## config.mk

```make
export PLATFORM = ihp-sg13g2
export DESIGN_NAME = uart_rx_deframer
export DESIGN_NICKNAME = d
export VERILOG_FILES = /design/src/rtl/uart_rx_deframer.sv
export SDC_FILE = /design/constraint.sdc
export NUM_CORES = 1
export LEC_CHECK = 0
export ABC_AREA = 1
export BUFFER_PORTS_ARGS = -buffer_cell sg13g2_buf_2
export CAP_MARGIN = 20
export CORE_ASPECT_RATIO = 1.25
export CORE_MARGIN = 30
export CORE_UTILIZATION = 59
export DETAILED_ROUTE_END_ITERATION = 8
export PLACE_DENSITY = 0.81
export SLEW_MARGIN = 30
export SYNTH_ARGS = -nofsm -noshare
export SYNTH_HDL_FRONTEND = slang
export SYNTH_SLANG_ARGS = --single-unit
```

## constraint.sdc

```tcl
create_clock -name clk -period 1.4 [get_ports clk]
set_clock_uncertainty 0.05 [all_clocks]
set_input_delay 0.07 -clock clk [delete_from_list [all_inputs] [get_ports clk]]
set_output_delay 0.07 -clock clk [all_outputs]
set_load 0.1 [all_outputs]
```

## src/rtl/uart_rx_deframer.sv

```systemverilog
// uart_rx_deframer: oversampling UART receiver that recovers 8N1 frames onto a valid/ready byte interface.
//   clk, reset        : system clock, synchronous active-high reset
//   ena               : clock enable; freezes FSM, counters and outputs (synchronizer keeps running)
//   rx_signal         : asynchronous serial line, idle high
//   rx_data/rx_valid  : received byte, held stable while rx_valid is high
//   rx_ready          : consumer accepts the byte
//   frame_error       : 1-cycle pulse, stop bit sampled low
//   overrun           : 1-cycle pulse, completed byte dropped because the output register was full
//   parity_error      : 1-cycle pulse on even-parity mismatch; constant 0 unless UART_RX_PARITY_EN is defined
// Optional feature macro: UART_RX_PARITY_EN adds an even-parity bit between data and stop.
module uart_rx_deframer #(
  parameter int DATA_WIDTH = 8,
  parameter int BAUD_RATE  = 115_200,
  parameter int CLK_FREQ   = 50_000_000
) (
  input  logic                  clk,
  input  logic                  reset,
  input  logic                  ena,
  input  logic                  rx_signal,
  output logic [DATA_WIDTH-1:0] rx_data,
  output logic                  rx_valid,
  input  logic                  rx_ready,
  output logic                  frame_error,
  output logic                  overrun,
  output logic                  parity_error
);
  localparam int CLKS_PER_BIT = CLK_FREQ / BAUD_RATE;
  localparam int CW = $clog2(CLKS_PER_BIT + 1);
  localparam int IW = (DATA_WIDTH > 1) ? $clog2(DATA_WIDTH) : 1;
  localparam logic [CW-1:0] CNT_HALF = CW'(CLKS_PER_BIT / 2 - 1);
  localparam logic [CW-1:0] CNT_LAST = CW'(CLKS_PER_BIT - 1);
  localparam logic [IW-1:0] IDX_LAST = IW'(DATA_WIDTH - 1);

  typedef enum logic [2:0] {IDLE, START, DATA, PARITY, STOP, BREAK} state_t;

`ifdef UART_RX_PARITY_EN
  localparam state_t AFTER_DATA = PARITY;
`else
  localparam state_t AFTER_DATA = STOP;
`endif

  state_t                state_q;
  logic [1:0]            sync_q;
  logic [CW-1:0]         cnt_q;
  logic [IW-1:0]         idx_q;
  logic [DATA_WIDTH-1:0] shift_q;
  logic [DATA_WIDTH-1:0] data_q;
  logic                  valid_q;
  logic                  ferr_q;
  logic                  ovr_q;
  logic                  perr_q;
  logic                  bad_q;
  logic                  rxs;
  logic                  cnt_done;

  assign rxs          = sync_q[1];
  assign cnt_done     = cnt_q == CNT_LAST;
  assign rx_data      = data_q;
  assign rx_valid     = valid_q;
  assign frame_error  = ferr_q;
  assign overrun      = ovr_q;
  assign parity_error = perr_q;

  always_ff @(posedge clk) begin
    if (reset) sync_q <= 2'b11;
    else sync_q <= {sync_q[0], rx_signal};
  end

  always_ff @(posedge clk) begin
    if (reset) begin
      state_q <= IDLE;
      cnt_q   <= '0;
      idx_q   <= '0;
      shift_q <= '0;
      data_q  <= '0;
      valid_q <= 1'b0;
      ferr_q  <= 1'b0;
      ovr_q   <= 1'b0;
      perr_q  <= 1'b0;
      bad_q   <= 1'b0;
    end else if (ena) begin
      ferr_q <= 1'b0;
      ovr_q  <= 1'b0;
      perr_q <= 1'b0;
      // a delivery later in this block overrides this clear
      if (valid_q && rx_ready) valid_q <= 1'b0;
      case (state_q)
        IDLE: if (!rxs) begin
          state_q <= START;
          cnt_q   <= '0;
        end
        START: if (cnt_q == CNT_HALF) begin
          cnt_q   <= '0;
          idx_q   <= '0;
          state_q <= rxs ? IDLE : DATA;
        end else cnt_q <= cnt_q + 1'b1;
        DATA: if (cnt_done) begin
          cnt_q          <= '0;
          shift_q[idx_q] <= rxs;
          idx_q          <= idx_q + 1'b1;
          state_q        <= (idx_q == IDX_LAST) ? AFTER_DATA : DATA;
        end else cnt_q <= cnt_q + 1'b1;
`ifdef UART_RX_PARITY_EN
        PARITY: if (cnt_done) begin
          cnt_q   <= '0;
          bad_q   <= ^{shift_q, rxs};
          perr_q  <= ^{shift_q, rxs};
          state_q <= STOP;
        end else cnt_q <= cnt_q + 1'b1;
`endif
        STOP: if (cnt_done) begin
          cnt_q <= '0;
          if (!rxs) begin
            ferr_q  <= 1'b1;
            state_q <= BREAK;
          end else begin
            state_q <= IDLE;
            if (!bad_q) begin
              // accept when empty or when the held byte is being consumed this edge
              if (!valid_q || rx_ready) begin
                data_q  <= shift_q;
                valid_q <= 1'b1;
              end else ovr_q <= 1'b1;
            end
          end
        end else cnt_q <= cnt_q + 1'b1;
        BREAK: if (rxs) state_q <= IDLE;
        default: state_q <= IDLE;
      endcase
    end
  end
endmodule

```

# Word-level counts from Yosys, hierarchy flattened
# Cells that the tools add are included.
# word_totals
regBits	36
input_bits	5
output_inout_bits	12
word_cells	69
# classes
addsub	2
magnitude_cmp	2
eq_ne	12
mux	31
reduce_logical	13
# ops
operator	n
3-bit two-way mux	9
9-bit two-way mux	3
9-bit case mux with 3 select lines	1
3-bit case mux with 5 select lines	1
1-bit two-way mux	13
2-bit inequality test, second input constant	5
9-bit by 1-bit adder with 9-bit output, second input constant	1
3-bit == test, second input constant	3
9-bit by 8-bit == test with 1-bit output, second input constant	1
9-bit == test, second input constant	1
8-bit bitwise mux	1
3-bit case mux with 2 select lines	1
3-bit AND reduction	2
6-bit AND reduction	1
5-bit AND reduction	1
3-bit by 4-bit < comparator with 1-bit output, second input constant	1
4-bit AND reduction	1
3-bit by 1-bit adder with 3-bit output, second input constant	1
1-bit demux with 3-bit select	1
3-bit by 1-bit == test with 1-bit output, second input constant	1
3-bit by 2-bit == test with 1-bit output, second input constant	1
3-bit by 1-bit >= comparator with 1-bit output, second input constant	1
3-bit logical NOT	1
3-bit nonzero test	1
6 further kinds	7

# Longest topological paths before layout
# Gate-level depths: netlist of run 1.
# depth
depth_word	6
ltp_mapped	9

# Worst setup path before layout of run 1
# No wires, ideal clock.
# synth_timing
kind	reg-to-reg
startpoint	reg valid_q, in the netlist rx_valid
endpoint	reg data_q[0], in the netlist rx_data[0]
arrival_time_ns	0.981
required_ns	1.222
setup_slack_ns	0.241
stages_incl_launch_ff	8
path_buffers	0
period_less_slack_ns	1.159
path_cell_list	dfrbpq_1 -> inv_1 -> o21ai_1 -> inv_1 -> nand2_2 -> inv_4 -> nor2_1 -> nor3_2
# synth_between
elab_chain_cells	3
# synth_lines
item	line_no	rtl
from (decl)	48	logic valid_q;
from (signal assigned)	76	valid_q <= 1'b0;
from (signal assigned)	86	if (valid_q && rx_ready) valid_q <= 1'b0;
from (signal assigned)	122	valid_q <= 1'b1;
1-bit logical NOT	120	if (!valid_q || rx_ready) begin
1-bit logical OR	120	
5-bit AND reduction (no source line)	n/a	
to (signal assigned)	121	data_q <= shift_q;
to (decl)	47	logic [DATA_WIDTH-1:0] data_q;
# No other way between the ends.
# A chain may end at the register's enable or synchronous reset.

# Final worst setup path of run 1
# layout_timing
startpoint	reg cnt_q[4]
endpoint	reg idx_q[1]
# layout_between
elab_chain_cells	3
word_cells_on_any_way	5
classes_between	eq/ne (4); reduce/logical (1)
# layout_lines
item	line_no	rtl
from (decl)	44	logic [CW-1:0] cnt_q;
from (signal assigned)	96	end else cnt_q <= cnt_q + 1'b1;
from (signal assigned)	102	end else cnt_q <= cnt_q + 1'b1;
from (signal assigned)	126	end else cnt_q <= cnt_q + 1'b1;
9-bit by 8-bit == test with 1-bit output or 9-bit == test (tied branches)	92, 57	
2-bit inequality test (no source line)	n/a	
4-bit AND reduction (no source line) *	n/a	
to (signal assigned)	100	idx_q <= idx_q + 1'b1;
to (decl)	45	logic [IW-1:0] idx_q;
# Mark *: on every way between the ends. The rest lies on a longest branch, timed or not.

==> impl_metrics.env, run 1 <==
export IMPL_drive_above_1_share_pct=16.4
export IMPL_hp_start="ena"
export IMPL_required_ns=1.45
export IMPL_worstPathMaxFanout=6
export IMPL_p_leak_nw=130
export IMPL_hold_violations=0
export IMPL_die_area_sq_um=19300
export IMPL_grt_usage_pct=4.43
export IMPL_firstDrtPassIters=4
export IMPL_min_to="overrun"
export IMPL_cp_cell_sequence="nand2_2 > nor2_2 > nand3_1 > buf_1 > nand2_1 > nand3_1 > nor2_1 > nor2_1 > nor2_1"
export IMPL_io_buffers=15
export IMPL_clkPwrFrac_pct=19.2
export IMPL_synth_warnings=1
export IMPL_wire_per_inst_microns=18.1
export IMPL_rr_startpoint="cnt_q[4]"
export IMPL_wl_microns=5850
export IMPL_drtIter0Drc=133
export IMPL_outcome="finished, final reports clean"
export IMPL_rsz0062_at_grt="false"
export IMPL_io_pins=17
export IMPL_post_synth_cell_area_avg_sq_um=14.5
export IMPL_grt_max_degree=9
export IMPL_vias=1733
export IMPL_fin_hold_ws_ns=0.0462
export IMPL_timing_final_crit_share_pct=91.5
export IMPL_setup_viol=0
export IMPL_max_clock_path_buffers=2
export IMPL_slowest_stage="dfrbpq_1"
export IMPL_max_vdd_ir_drop_uv=5150
export IMPL_comb_power_share_pct=20.9
export IMPL_tightest_slew_ns=0.218
export IMPL_grt_first_pass_wirelength_microns=9990
export IMPL_setup_tns_final_ns=0
export IMPL_hold_class="primary input to flip-flop"
export IMPL_synth_seq_cells=36
export IMPL_drv_fanout=0
export IMPL_cts_buffers=9
export IMPL_worstRegToRegCells=9
export IMPL_cts_tree="built"
export IMPL_rows=23
export IMPL_synth_distinct_cells=24
export IMPL_syn_area_sq_um=3660
export IMPL_start_util_pct=60.0
export IMPL_antenna_found_initial=0
export IMPL_diodes=0
export IMPL_rr_endpoint="idx_q[1]"
export IMPL_die_x_microns=130
export IMPL_postRouteAntennaNets=0
export IMPL_maxSlewViolCount=0
export IMPL_power_density_nw_per_um2=580
export IMPL_max_stage_delay_ns=0.26
export IMPL_switching_share_pct=25.0
export IMPL_ff2ff_setup_slack_ns=0.12
export IMPL_maxCapViolCount=0
export IMPL_crit_path_end_kind="flip-flop"
export IMPL_metal3_wirelength_microns=2450
export IMPL_cp_common_cell="nor2_1"
export IMPL_p_switching_uw=622
export IMPL_core_area_sq_um=6090
export IMPL_wl_metal4_microns=133
export IMPL_hold_depth=3
export IMPL_criticalPathCategory="flip-flop to flip-flop"
export IMPL_period_needed_ns=1.28
export IMPL_slew_headroom_pct=91.3
export IMPL_grt_pass1_vias=1808
export IMPL_drc=0
export IMPL_fp_dieH_microns=148
export IMPL_wl_metal2_microns=3270
export IMPL_start_kind="flip-flop"
export IMPL_seqPwrFrac_pct=59.9
export IMPL_p_int_mw=1.86
export IMPL_synth_cells=253
export IMPL_cts_sinks=36
export IMPL_fillers=302
export IMPL_crit_arrival_ns=1.33
export IMPL_clock_latency_ns=0.22
export IMPL_power_total_mw=2.49
export IMPL_dp_hpwl_microns=4570
export IMPL_fmax_ghz=0.780
export IMPL_clk_pin_slew_worst_paths_ns=0.04
export IMPL_synth_seq_area_share_pct=48.2
export IMPL_syn_to_final_growth_pct=17.1
export IMPL_top_layer_used="Metal4"
export IMPL_routabilityCongestion=0.482
export IMPL_drt_vias_per_instance=5.35
export IMPL_overflow=0
export IMPL_taps=0
export IMPL_cts_htree_levels=3
export IMPL_cts_root_buf="buf_4"
export IMPL_final_nets=327
-- power groups by stage --
stage                     Clock (mW)  Sequential (mW)  Combinational [mW]
after floorplan                    0             1.50               0.375
after global placement             0             1.50               0.475
after detailed placement           0             1.50               0.477
after CTS                      0.494             1.49               0.485
after global routing           0.533             1.49               0.580
final                          0.478             1.49               0.519
-- placed cells by master (no fill, tap or decap), drive strengths merged, types with 2 or more instances in the layout --
master       instances
nor2                54
dfrbpq              36
tiehi               36
nand2               36
buf                 35
inv                 27
nor3                22
a21oi               17
o21ai               15
nand3               11
nor2b               11
nand2b               9
nand4                8
xnor2                2
dlygate4sd3          2
-- critical path: cells and delay by family, from the launching register on --
kind | cells | cell delay (ns)
flip-flops | 1 | 0.26
buffers and inverters | 1 | 0.15
AND/OR/NAND/NOR | 8 | 0.70
-- timing repair --
item	CTS	global route
endpoints found under the hold margin	4	0
setup buffers	0	4
hold buffers	2	0
resized for setup	0	2
endpoints found under the setup margin	0	3
-- registers in the layout, summed over array words and instances, names as in the netlist --
register,cells
cnt_q,9
state_q,3
overrun,1
sync_q,2
frame_error,1
rx_data,8
shift_q,8
idx_q,3
rx_valid,1
-- worst max path at each step --
stage                     from         end  slack (ns)  depth (start not counted)
floorplan             rx_valid  rx_data[0]        0.24                          7
global placement      cnt_q[8]  state_q[1]        0.13                          9
detailed placement    cnt_q[4]  state_q[1]        0.12                          9
CTS                   cnt_q[4]  state_q[1]        0.10                          9
global route        state_q[2]    idx_q[2]        0.02                          9
finish                cnt_q[4]    idx_q[1]        0.12                          9
-- per-layer routing --
metal	vias to the layer above	global-route usage [%]
Metal5	-	0
Metal4	0	0
Metal3	30	6.82
Metal2	744	11.5
Metal1	959	-
-- cell families (layout without fill, tap and decap cells) --
family	after synthesis	count (layout)	share of synthesized area, %
AO/OA/AOI/OAI	33	33	8.44
AND/OR/NAND/NOR	152	152	37.4
buffers and inverters	28	64	4.76
XOR/XNOR	2	2	0.794
other	2	37	0.397
flip-flops	36	36	48.2
-- synthesized netlist by cell type --
library cell | n | share of area (%)
nand2b_1 | 8 | 2.0
nand4_1 | 8 | 2.4
and3_1 | 1 | 0.35
xnor2_1 | 2 | 0.79
tielo | 1 | 0.20
inv_2 | 1 | 0.20
o21ai_1 | 15 | 3.7
a21oi_2 | 1 | 0.40
inv_4 | 2 | 0.60
a21o_1 | 1 | 0.35
nor3_1 | 9 | 2.2
nand2b_2 | 1 | 0.40
nand2_2 | 5 | 1.5
nor3_2 | 13 | 5.8
nor2_2 | 4 | 1.2
dfrbpq_1 | 36 | 48
nor2b_1 | 11 | 2.7
nor2_1 | 50 | 9.9
tiehi | 1 | 0.20
a21oi_1 | 16 | 4.0
buf_1 | 5 | 0.99
nand2_1 | 31 | 6.2
inv_1 | 20 | 3.0
nand3_1 | 11 | 2.7
-- cell type report --
type / count / area [sq um] / area share [%]
flip-flops and latches: 36 / 1760 / 41.2
multi-input cells: 187 / 1710 / 40.0
tie cells: 37 / 269 / 6.27
repair buffers: 28 / 249 / 5.81
inverters: 23 / 138 / 3.22
clock buffers: 9 / 131 / 3.05
clock inverters: 4 / 21.8 / 0.508
-- stage by stage --
| stage | util (%) | instances | area [sq um] | worst slack, ns |
|---|---|---|---|---|
| 3_3_place_gp | 66.6 | 305 | 4060 | 0.128 |
| 6_report | 70.3 | 324 | 4280 | 0.118 |
| 3_5_place_dp | 66.6 | 305 | 4060 | 0.121 |
| 4_1_cts | 69.7 | 320 | 4250 | 0.102 |
| 5_1_grt | 70.3 | 324 | 4280 | 0.0154 |
| 2_1_floorplan | - | 288 | 3910 | 0.241 |
Power figures use the tool's default switching activity.
==> run 2, diff against run 1 <==
- CORE_UTILIZATION: 59 -> 55
- PLACE_DENSITY: 0.81 -> 0.77
==> run 2 against run 1 <==
Effect of this change: non-clock buffer count decreased by 1; clock-buffer cell count did not move; global-route usage hardly changed; via count shrank 1.9%; critical endpoint is now cnt_q[8]; first-iteration DRC count fell by 18%; combinational power is 2% lower; core utilization decreased by 5.2 points; sequential power about the same; worst hold slack got worse by 0.019 ns; highest routed layer unchanged; largest cell class unchanged; cell area barely moved.
==> impl_metrics.env, run 2 (synthesis gave the netlist of run 1 again) <==
export IMPL_outcome="finished, final reports clean"
export IMPL_worstRegToRegCells=8
export IMPL_clkPwrFrac_pct=19.6
export IMPL_maxCapViolCount=0
export IMPL_rows=24
export IMPL_cp_cell_sequence="nand2_1 > inv_1 > nand4_1 > nor2b_1 > nand3_1 > nand2b_1 > nand2_1 > nor2_1"
export IMPL_hp_start="ena"
export IMPL_crit_path_end_kind="flip-flop"
export IMPL_largest_register_ff_count=9
export IMPL_syn_to_final_growth_pct=17.0
export IMPL_comb_power_share_pct=20.6
export IMPL_start_util_pct=55.6
export IMPL_hold_depth=3
export IMPL_cts_buffers=9
export IMPL_routabilityCongestion=0.479
export IMPL_wl_metal2_microns=3430
export IMPL_cts_root_buf="buf_4"
export IMPL_clock_latency_ns=0.23
export IMPL_fmax_ghz=0.775
export IMPL_postRouteAntennaNets=0
export IMPL_worstPathMaxFanout=5
export IMPL_drv_fanout=0
export IMPL_dp_hpwl_microns=4810
export IMPL_die_x_microns=133
export IMPL_seqPwrFrac_pct=59.8
export IMPL_maxSlewViolCount=0
export IMPL_slowest_stage="dfrbpq_1"
export IMPL_max_stage_delay_ns=0.26
export IMPL_start_kind="flip-flop"
export IMPL_setup_tns_final_ns=0
export IMPL_grt_pass1_vias=1716
export IMPL_fp_dieH_microns=151
export IMPL_grt_max_degree=9
export IMPL_timing_final_crit_share_pct=92.2
export IMPL_metal3_wirelength_microns=2460
export IMPL_p_leak_nw=157
export IMPL_power_density_nw_per_um2=580
export IMPL_firstDrtPassIters=4
export IMPL_taps=0
export IMPL_ff2ff_setup_slack_ns=0.11
export IMPL_rr_startpoint="cnt_q[1]"
export IMPL_diodes=0
export IMPL_min_to="overrun"
export IMPL_io_buffers=15
export IMPL_wire_per_inst_microns=18.8
export IMPL_required_ns=1.46
export IMPL_drive_above_1_share_pct=16.4
export IMPL_final_common_cell="nor2_1"
export IMPL_criticalPathCategory="flip-flop to flip-flop"
export IMPL_core_area_sq_um=6580
export IMPL_cp_common_cell="nand2_1"
export IMPL_hold_class="primary input to flip-flop"
export IMPL_drtIter0Drc=109
export IMPL_final_cell_mix="nor2_1 (49), dfrbpq_1 (36), tiehi (36)"
export IMPL_switching_share_pct=25.2
export IMPL_drt_vias_per_instance=5.26
export IMPL_grt_usage_pct=4.43
export IMPL_crit_arrival_ns=1.35
export IMPL_overflow=0
export IMPL_cts_sinks=36
export IMPL_p_switching_uw=625
export IMPL_drc=0
export IMPL_grt_first_pass_wirelength_microns=9870
export IMPL_antenna_found_initial=0
export IMPL_slew_headroom_pct=91.1
export IMPL_clk_pin_slew_worst_paths_ns=0.04
export IMPL_cts_tree="built"
export IMPL_hold_violations=0
export IMPL_max_vdd_ir_drop_uv=4720
export IMPL_tightest_slew_ns=0.223
export IMPL_rr_endpoint="cnt_q[8]"
export IMPL_vias=1700
export IMPL_cts_htree_levels=3
export IMPL_top_register="cnt_q"
export IMPL_wl_microns=6060
export IMPL_cp_buffers_inverters=1
export IMPL_max_clock_path_buffers=2
export IMPL_critical_path_top_delay_family="simple AND/OR/NAND/NOR gates"
export IMPL_setup_viol=0
export IMPL_wl_metal4_microns=180
export IMPL_die_area_sq_um=20100
export IMPL_final_nets=326
export IMPL_io_pins=17
export IMPL_period_needed_ns=1.29
export IMPL_finalCoreUtilization_pct=65.1
export IMPL_rsz0062_at_grt="false"
export IMPL_p_int_mw=1.86
[run 2: changes by cell type in the layout (fill, tap and decap cells not counted)]
cell,delta
buf_4,+1
nor2b_1,+1
buf_1,-2
nor2b_2,-1
[run 2: worst max-delay path by stage]
stage                     from         end  cells after the start
floorplan             rx_valid  rx_data[0]                      7
global placement      cnt_q[4]  state_q[2]                      8
detailed placement    cnt_q[4]  state_q[2]                      9
CTS                   cnt_q[1]    cnt_q[8]                      8
global route        state_q[2]    cnt_q[1]                      9
finish                cnt_q[1]    cnt_q[8]                      8
[run 2: power by group through the flow]
| stage | Sequential [mW] | Clock (mW) | Combinational (mW) |
|---|---|---|---|
| 5_1_grt | 1.49 | 0.539 | 0.573 |
| 3_5_place_dp | 1.50 | 0 | 0.484 |
| 3_3_place_gp | 1.50 | 0 | 0.480 |
| 4_1_cts | 1.49 | 0.501 | 0.490 |
| 2_1_floorplan | 1.50 | 0 | 0.375 |
| 6_report | 1.49 | 0.487 | 0.511 |
[run 2: per-layer routing]
layer / track usage, % / vias to the layer above / part of all wire [%]
Metal3: 6.30 / 38 / 41
Metal2: 12.2 / 707 / 57
Metal1: - / 955 / -
Metal5: 0 / - / 0
Metal4: 0 / 0 / 3.0
[run 2: per-stage QoR]
stage | total power, mW | hold slack [ns] | worst slack (ns) | instances | cell area [sq um]
finish | 2.48 | 0.0276 | 0.109 | 323 | 4280
CTS | 2.48 | 0.0200 | 0.118 | 322 | 4260
global placement | 1.98 | 0.185 | 0.161 | 307 | 4080
floorplan | 1.88 | 0.117 | 0.241 | 288 | 3910
global route | 2.60 | 0.0244 | 0.00343 | 323 | 4280
detailed placement | 1.99 | 0.187 | 0.133 | 307 | 4080
[run 2: worst min-delay path, cell delays in order]
cell,delay (ns)
buf_2,0.07
o21ai_1,0.08
nor3_1,0.04
[run 2: cell type report]
| cell class | instances | area [sq um] |
|---|---|---|
| clock buffers | 9 | 131 |
| inverters | 23 | 138 |
| multi-input cells | 187 | 1710 |
| fillers | 357 | 2300 |
| clock inverters | 4 | 21.8 |
| repair buffers | 27 | 249 |
| flip-flops and latches | 36 | 1760 |
| tie cells | 37 | 269 |
[run 2: repair_timing]
action | CTS | global route
hold buffers | 2 | 0
resized for setup | 0 | 1
setup buffers | 0 | 1
setup endpoints to repair | 0 | 4
endpoints found under the hold margin | 2 | 0
==> run 3, diff against run 2 <==
- ABC_AREA: 1 -> default
==> run 3 against run 2 <==
Effect of this change: critical path depth fell by 2; clock-buffer cell count is the same; first-iteration DRC count decreased by 14%; via count is 2.3% higher; cell count down 6.5%; global-route usage barely moved; sequential share of layout area decreased by 0.87 points; register-to-register slack got worse by 0.02 ns; cell area increased by 2.2%.
==> impl_metrics.env, run 3 <==
export IMPL_vias=1739
export IMPL_grt_pass1_vias=1668
export IMPL_fmax_ghz=0.763
export IMPL_synth_warnings=1
export IMPL_maxSlewViolCount=0
export IMPL_synth_area_leaders="dfrbpq_1 (47%), mux2_1 (8.2%), and2_1 (3.4%)"
export IMPL_antenna_found_initial=0
export IMPL_start_util_pct=56.3
export IMPL_metal3_wirelength_microns=2480
export IMPL_final_nets=305
export IMPL_outcome="finished, final reports clean"
export IMPL_required_ns=1.46
export IMPL_synth_ff_type="dfrbpq_1"
export IMPL_top_register="cnt_q"
export IMPL_synth_cells=225
export IMPL_hold_class="primary input to flip-flop"
export IMPL_synth_top_area_cell="dfrbpq_1"
export IMPL_hold_violations=0
export IMPL_rsz0062_at_grt="true"
export IMPL_cts_htree_levels=3
export IMPL_cts_buffers=9
export IMPL_tightest_slew_ns=0.279
export IMPL_worst_slack_ns=0.0891
export IMPL_worstPathMaxFanout=8
export IMPL_clock_latency_ns=0.22
export IMPL_drc=0
export IMPL_rows=24
export IMPL_fin_hold_ws_ns=0.0666
export IMPL_drtIter0Drc=94
export IMPL_synth_seq_area_share_pct=47.0
export IMPL_place_area_sq_um=4170
export IMPL_die_x_microns=134
export IMPL_dp_slack_ns=0.101
export IMPL_crit_start="cnt_q[3]"
export IMPL_syn_area_sq_um=3750
export IMPL_criticalPathCategory="flip-flop to flip-flop"
export IMPL_postRouteAntennaNets=0
export IMPL_crit_path_end="shift_q[4]"
export IMPL_rr_endpoint="shift_q[4]"
export IMPL_rr_startpoint="cnt_q[3]"
export IMPL_fin_cells=302
export IMPL_max_clock_path_buffers=2
export IMPL_timing_final_crit_share_pct=93.6
export IMPL_p_leak_nw=156
export IMPL_io_buffers=15
export IMPL_ff2ff_setup_slack_ns=0.09
export IMPL_slew_headroom_pct=88.9
export IMPL_cts_root_buf="buf_4"
export IMPL_cts_tree="built"
export IMPL_synth_top_area_share_pct=47.0
export IMPL_wl_microns=6140
export IMPL_grt_usage_pct=4.39
export IMPL_synth_common_cells="dfrbpq_1 (36), mux2_1 (17), nor2_1 (15)"
export IMPL_taps=0
export IMPL_setup_tns_final_ns=0
export IMPL_largest_register_ff_count=9
export IMPL_drt_vias_per_instance=5.76
export IMPL_power_density_nw_per_um2=458
export IMPL_finalCoreUtilization_pct=65.6
export IMPL_drv_fanout=0
export IMPL_synth_most_common_cell="dfrbpq_1"
export IMPL_start_kind="flip-flop"
export IMPL_fillers=359
export IMPL_grt_first_pass_wirelength_microns=10000
export IMPL_drive_above_1_share_pct=9.93
export IMPL_power_total_mw=2.00
export IMPL_cts_sinks=36
export IMPL_firstDrtPassIters=4
export IMPL_wl_metal2_microns=3460
export IMPL_design_area_sq_um=4370
export IMPL_core_area_sq_um=6660
export IMPL_dp_hpwl_microns=4760
export IMPL_wire_per_inst_microns=20.3
export IMPL_cts_resized=0
export IMPL_die_area_sq_um=20400
export IMPL_synth_distinct_cells=32
export IMPL_crit_path_end_kind="flip-flop"
export IMPL_fp_dieH_microns=152
export IMPL_max_vdd_ir_drop_uv=2710
export IMPL_crit_arrival_ns=1.37
export IMPL_synth_seq_cells=36
export IMPL_clk_pin_slew_worst_paths_ns=0.04
export IMPL_worstRegToRegCells=6
export IMPL_grt_max_degree=9
export IMPL_period_needed_ns=1.31
export IMPL_wl_metal4_microns=183
export IMPL_post_synth_cell_area_avg_sq_um=16.7
export IMPL_diodes=0
export IMPL_placed_cells=284
export IMPL_overflow=0
export IMPL_io_pins=17
export IMPL_final_cell_mix="dfrbpq_1 (36), tiehi (36), buf_1 (23)"
export IMPL_routabilityCongestion=0.466
export IMPL_syn_to_final_growth_pct=16.5
export IMPL_setup_viol=0
export IMPL_maxCapViolCount=0
## run 3: changes by cell type after synthesis, sizes merged, moves of 10 or more
| cell | before | now |
|---|---|---|
| nor2 | 54 | 18 |
| nand2 | 36 | 12 |
| nor3 | 22 | 3 |
| mux2 | 0 | 17 |
| inv | 23 | 8 |
| and2 | 0 | 14 |
| a21oi | 17 | 7 |
## run 3: worst min-delay path by stage
| stage | start | end | cells past startpoint |
|---|---|---|---|
| finish | rx_ready | rx_valid | 4 |
| global route | rx_ready | rx_valid | 4 |
| CTS | rx_ready | rx_valid | 4 |
| detailed placement | rx_signal | sync_q[0] | 2 |
| global placement | rx_signal | sync_q[0] | 2 |
| floorplan | rx_signal | sync_q[0] | 1 |
## run 3: cells by family (layout without fill, tap and decap cells)
kind of cell | Yosys count | count (layout) | share of synthesized area [%]
XOR/XNOR | 9 | 9 | 3.48
AO/OA/AOI/OAI | 28 | 28 | 7.50
flip-flops | 36 | 36 | 47.0
buffers and inverters | 20 | 62 | 4.60
multiplexers | 17 | 17 | 8.22
AND/OR/NAND/NOR | 113 | 113 | 28.8
other | 2 | 37 | 0.387
## run 3: worst max-delay path: stages, from the launching register on
cell and delay (ns):
dfrbpq_1 0.21, nand3b_1 0.17, nor2_2 0.14, nand4_1 0.13, buf_1 0.15, nor4_1 0.16
mux2_1 0.19
## run 3: where the power goes
group	switching [mW]	internal, mW
Combinational	0.0851	0.0391
Clock	0.230	0.244
Sequential	0.00626	1.40
## run 3: what timing repair did
item,4_1_cts,5_1_grt
hold endpoints to repair,1,0
setup endpoints to repair,0,4
setup buffers,0,4
hold buffers,1,0
## run 3: final cells by class
type	instances	area (sq um)	share of cell area, %
timing repair buffer	41	343	7.85
tie	37	269	6.14
inverter	8	43.5	0.996
sequential	36	1760	40.3
clock buffer	9	131	2.99
clock inverter	4	21.8	0.498
multi-input combinational	167	1800	41.2
## run 3: layer usage
layer | vias up | global-route usage [%] | share of wire (%)
Metal5 | - | 0 | 0.31
Metal4 | 2 | 0.0220 | 3.0
Metal3 | 40 | 6.17 | 40
Metal2 | 771 | 12.0 | 56
Metal1 | 926 | - | -
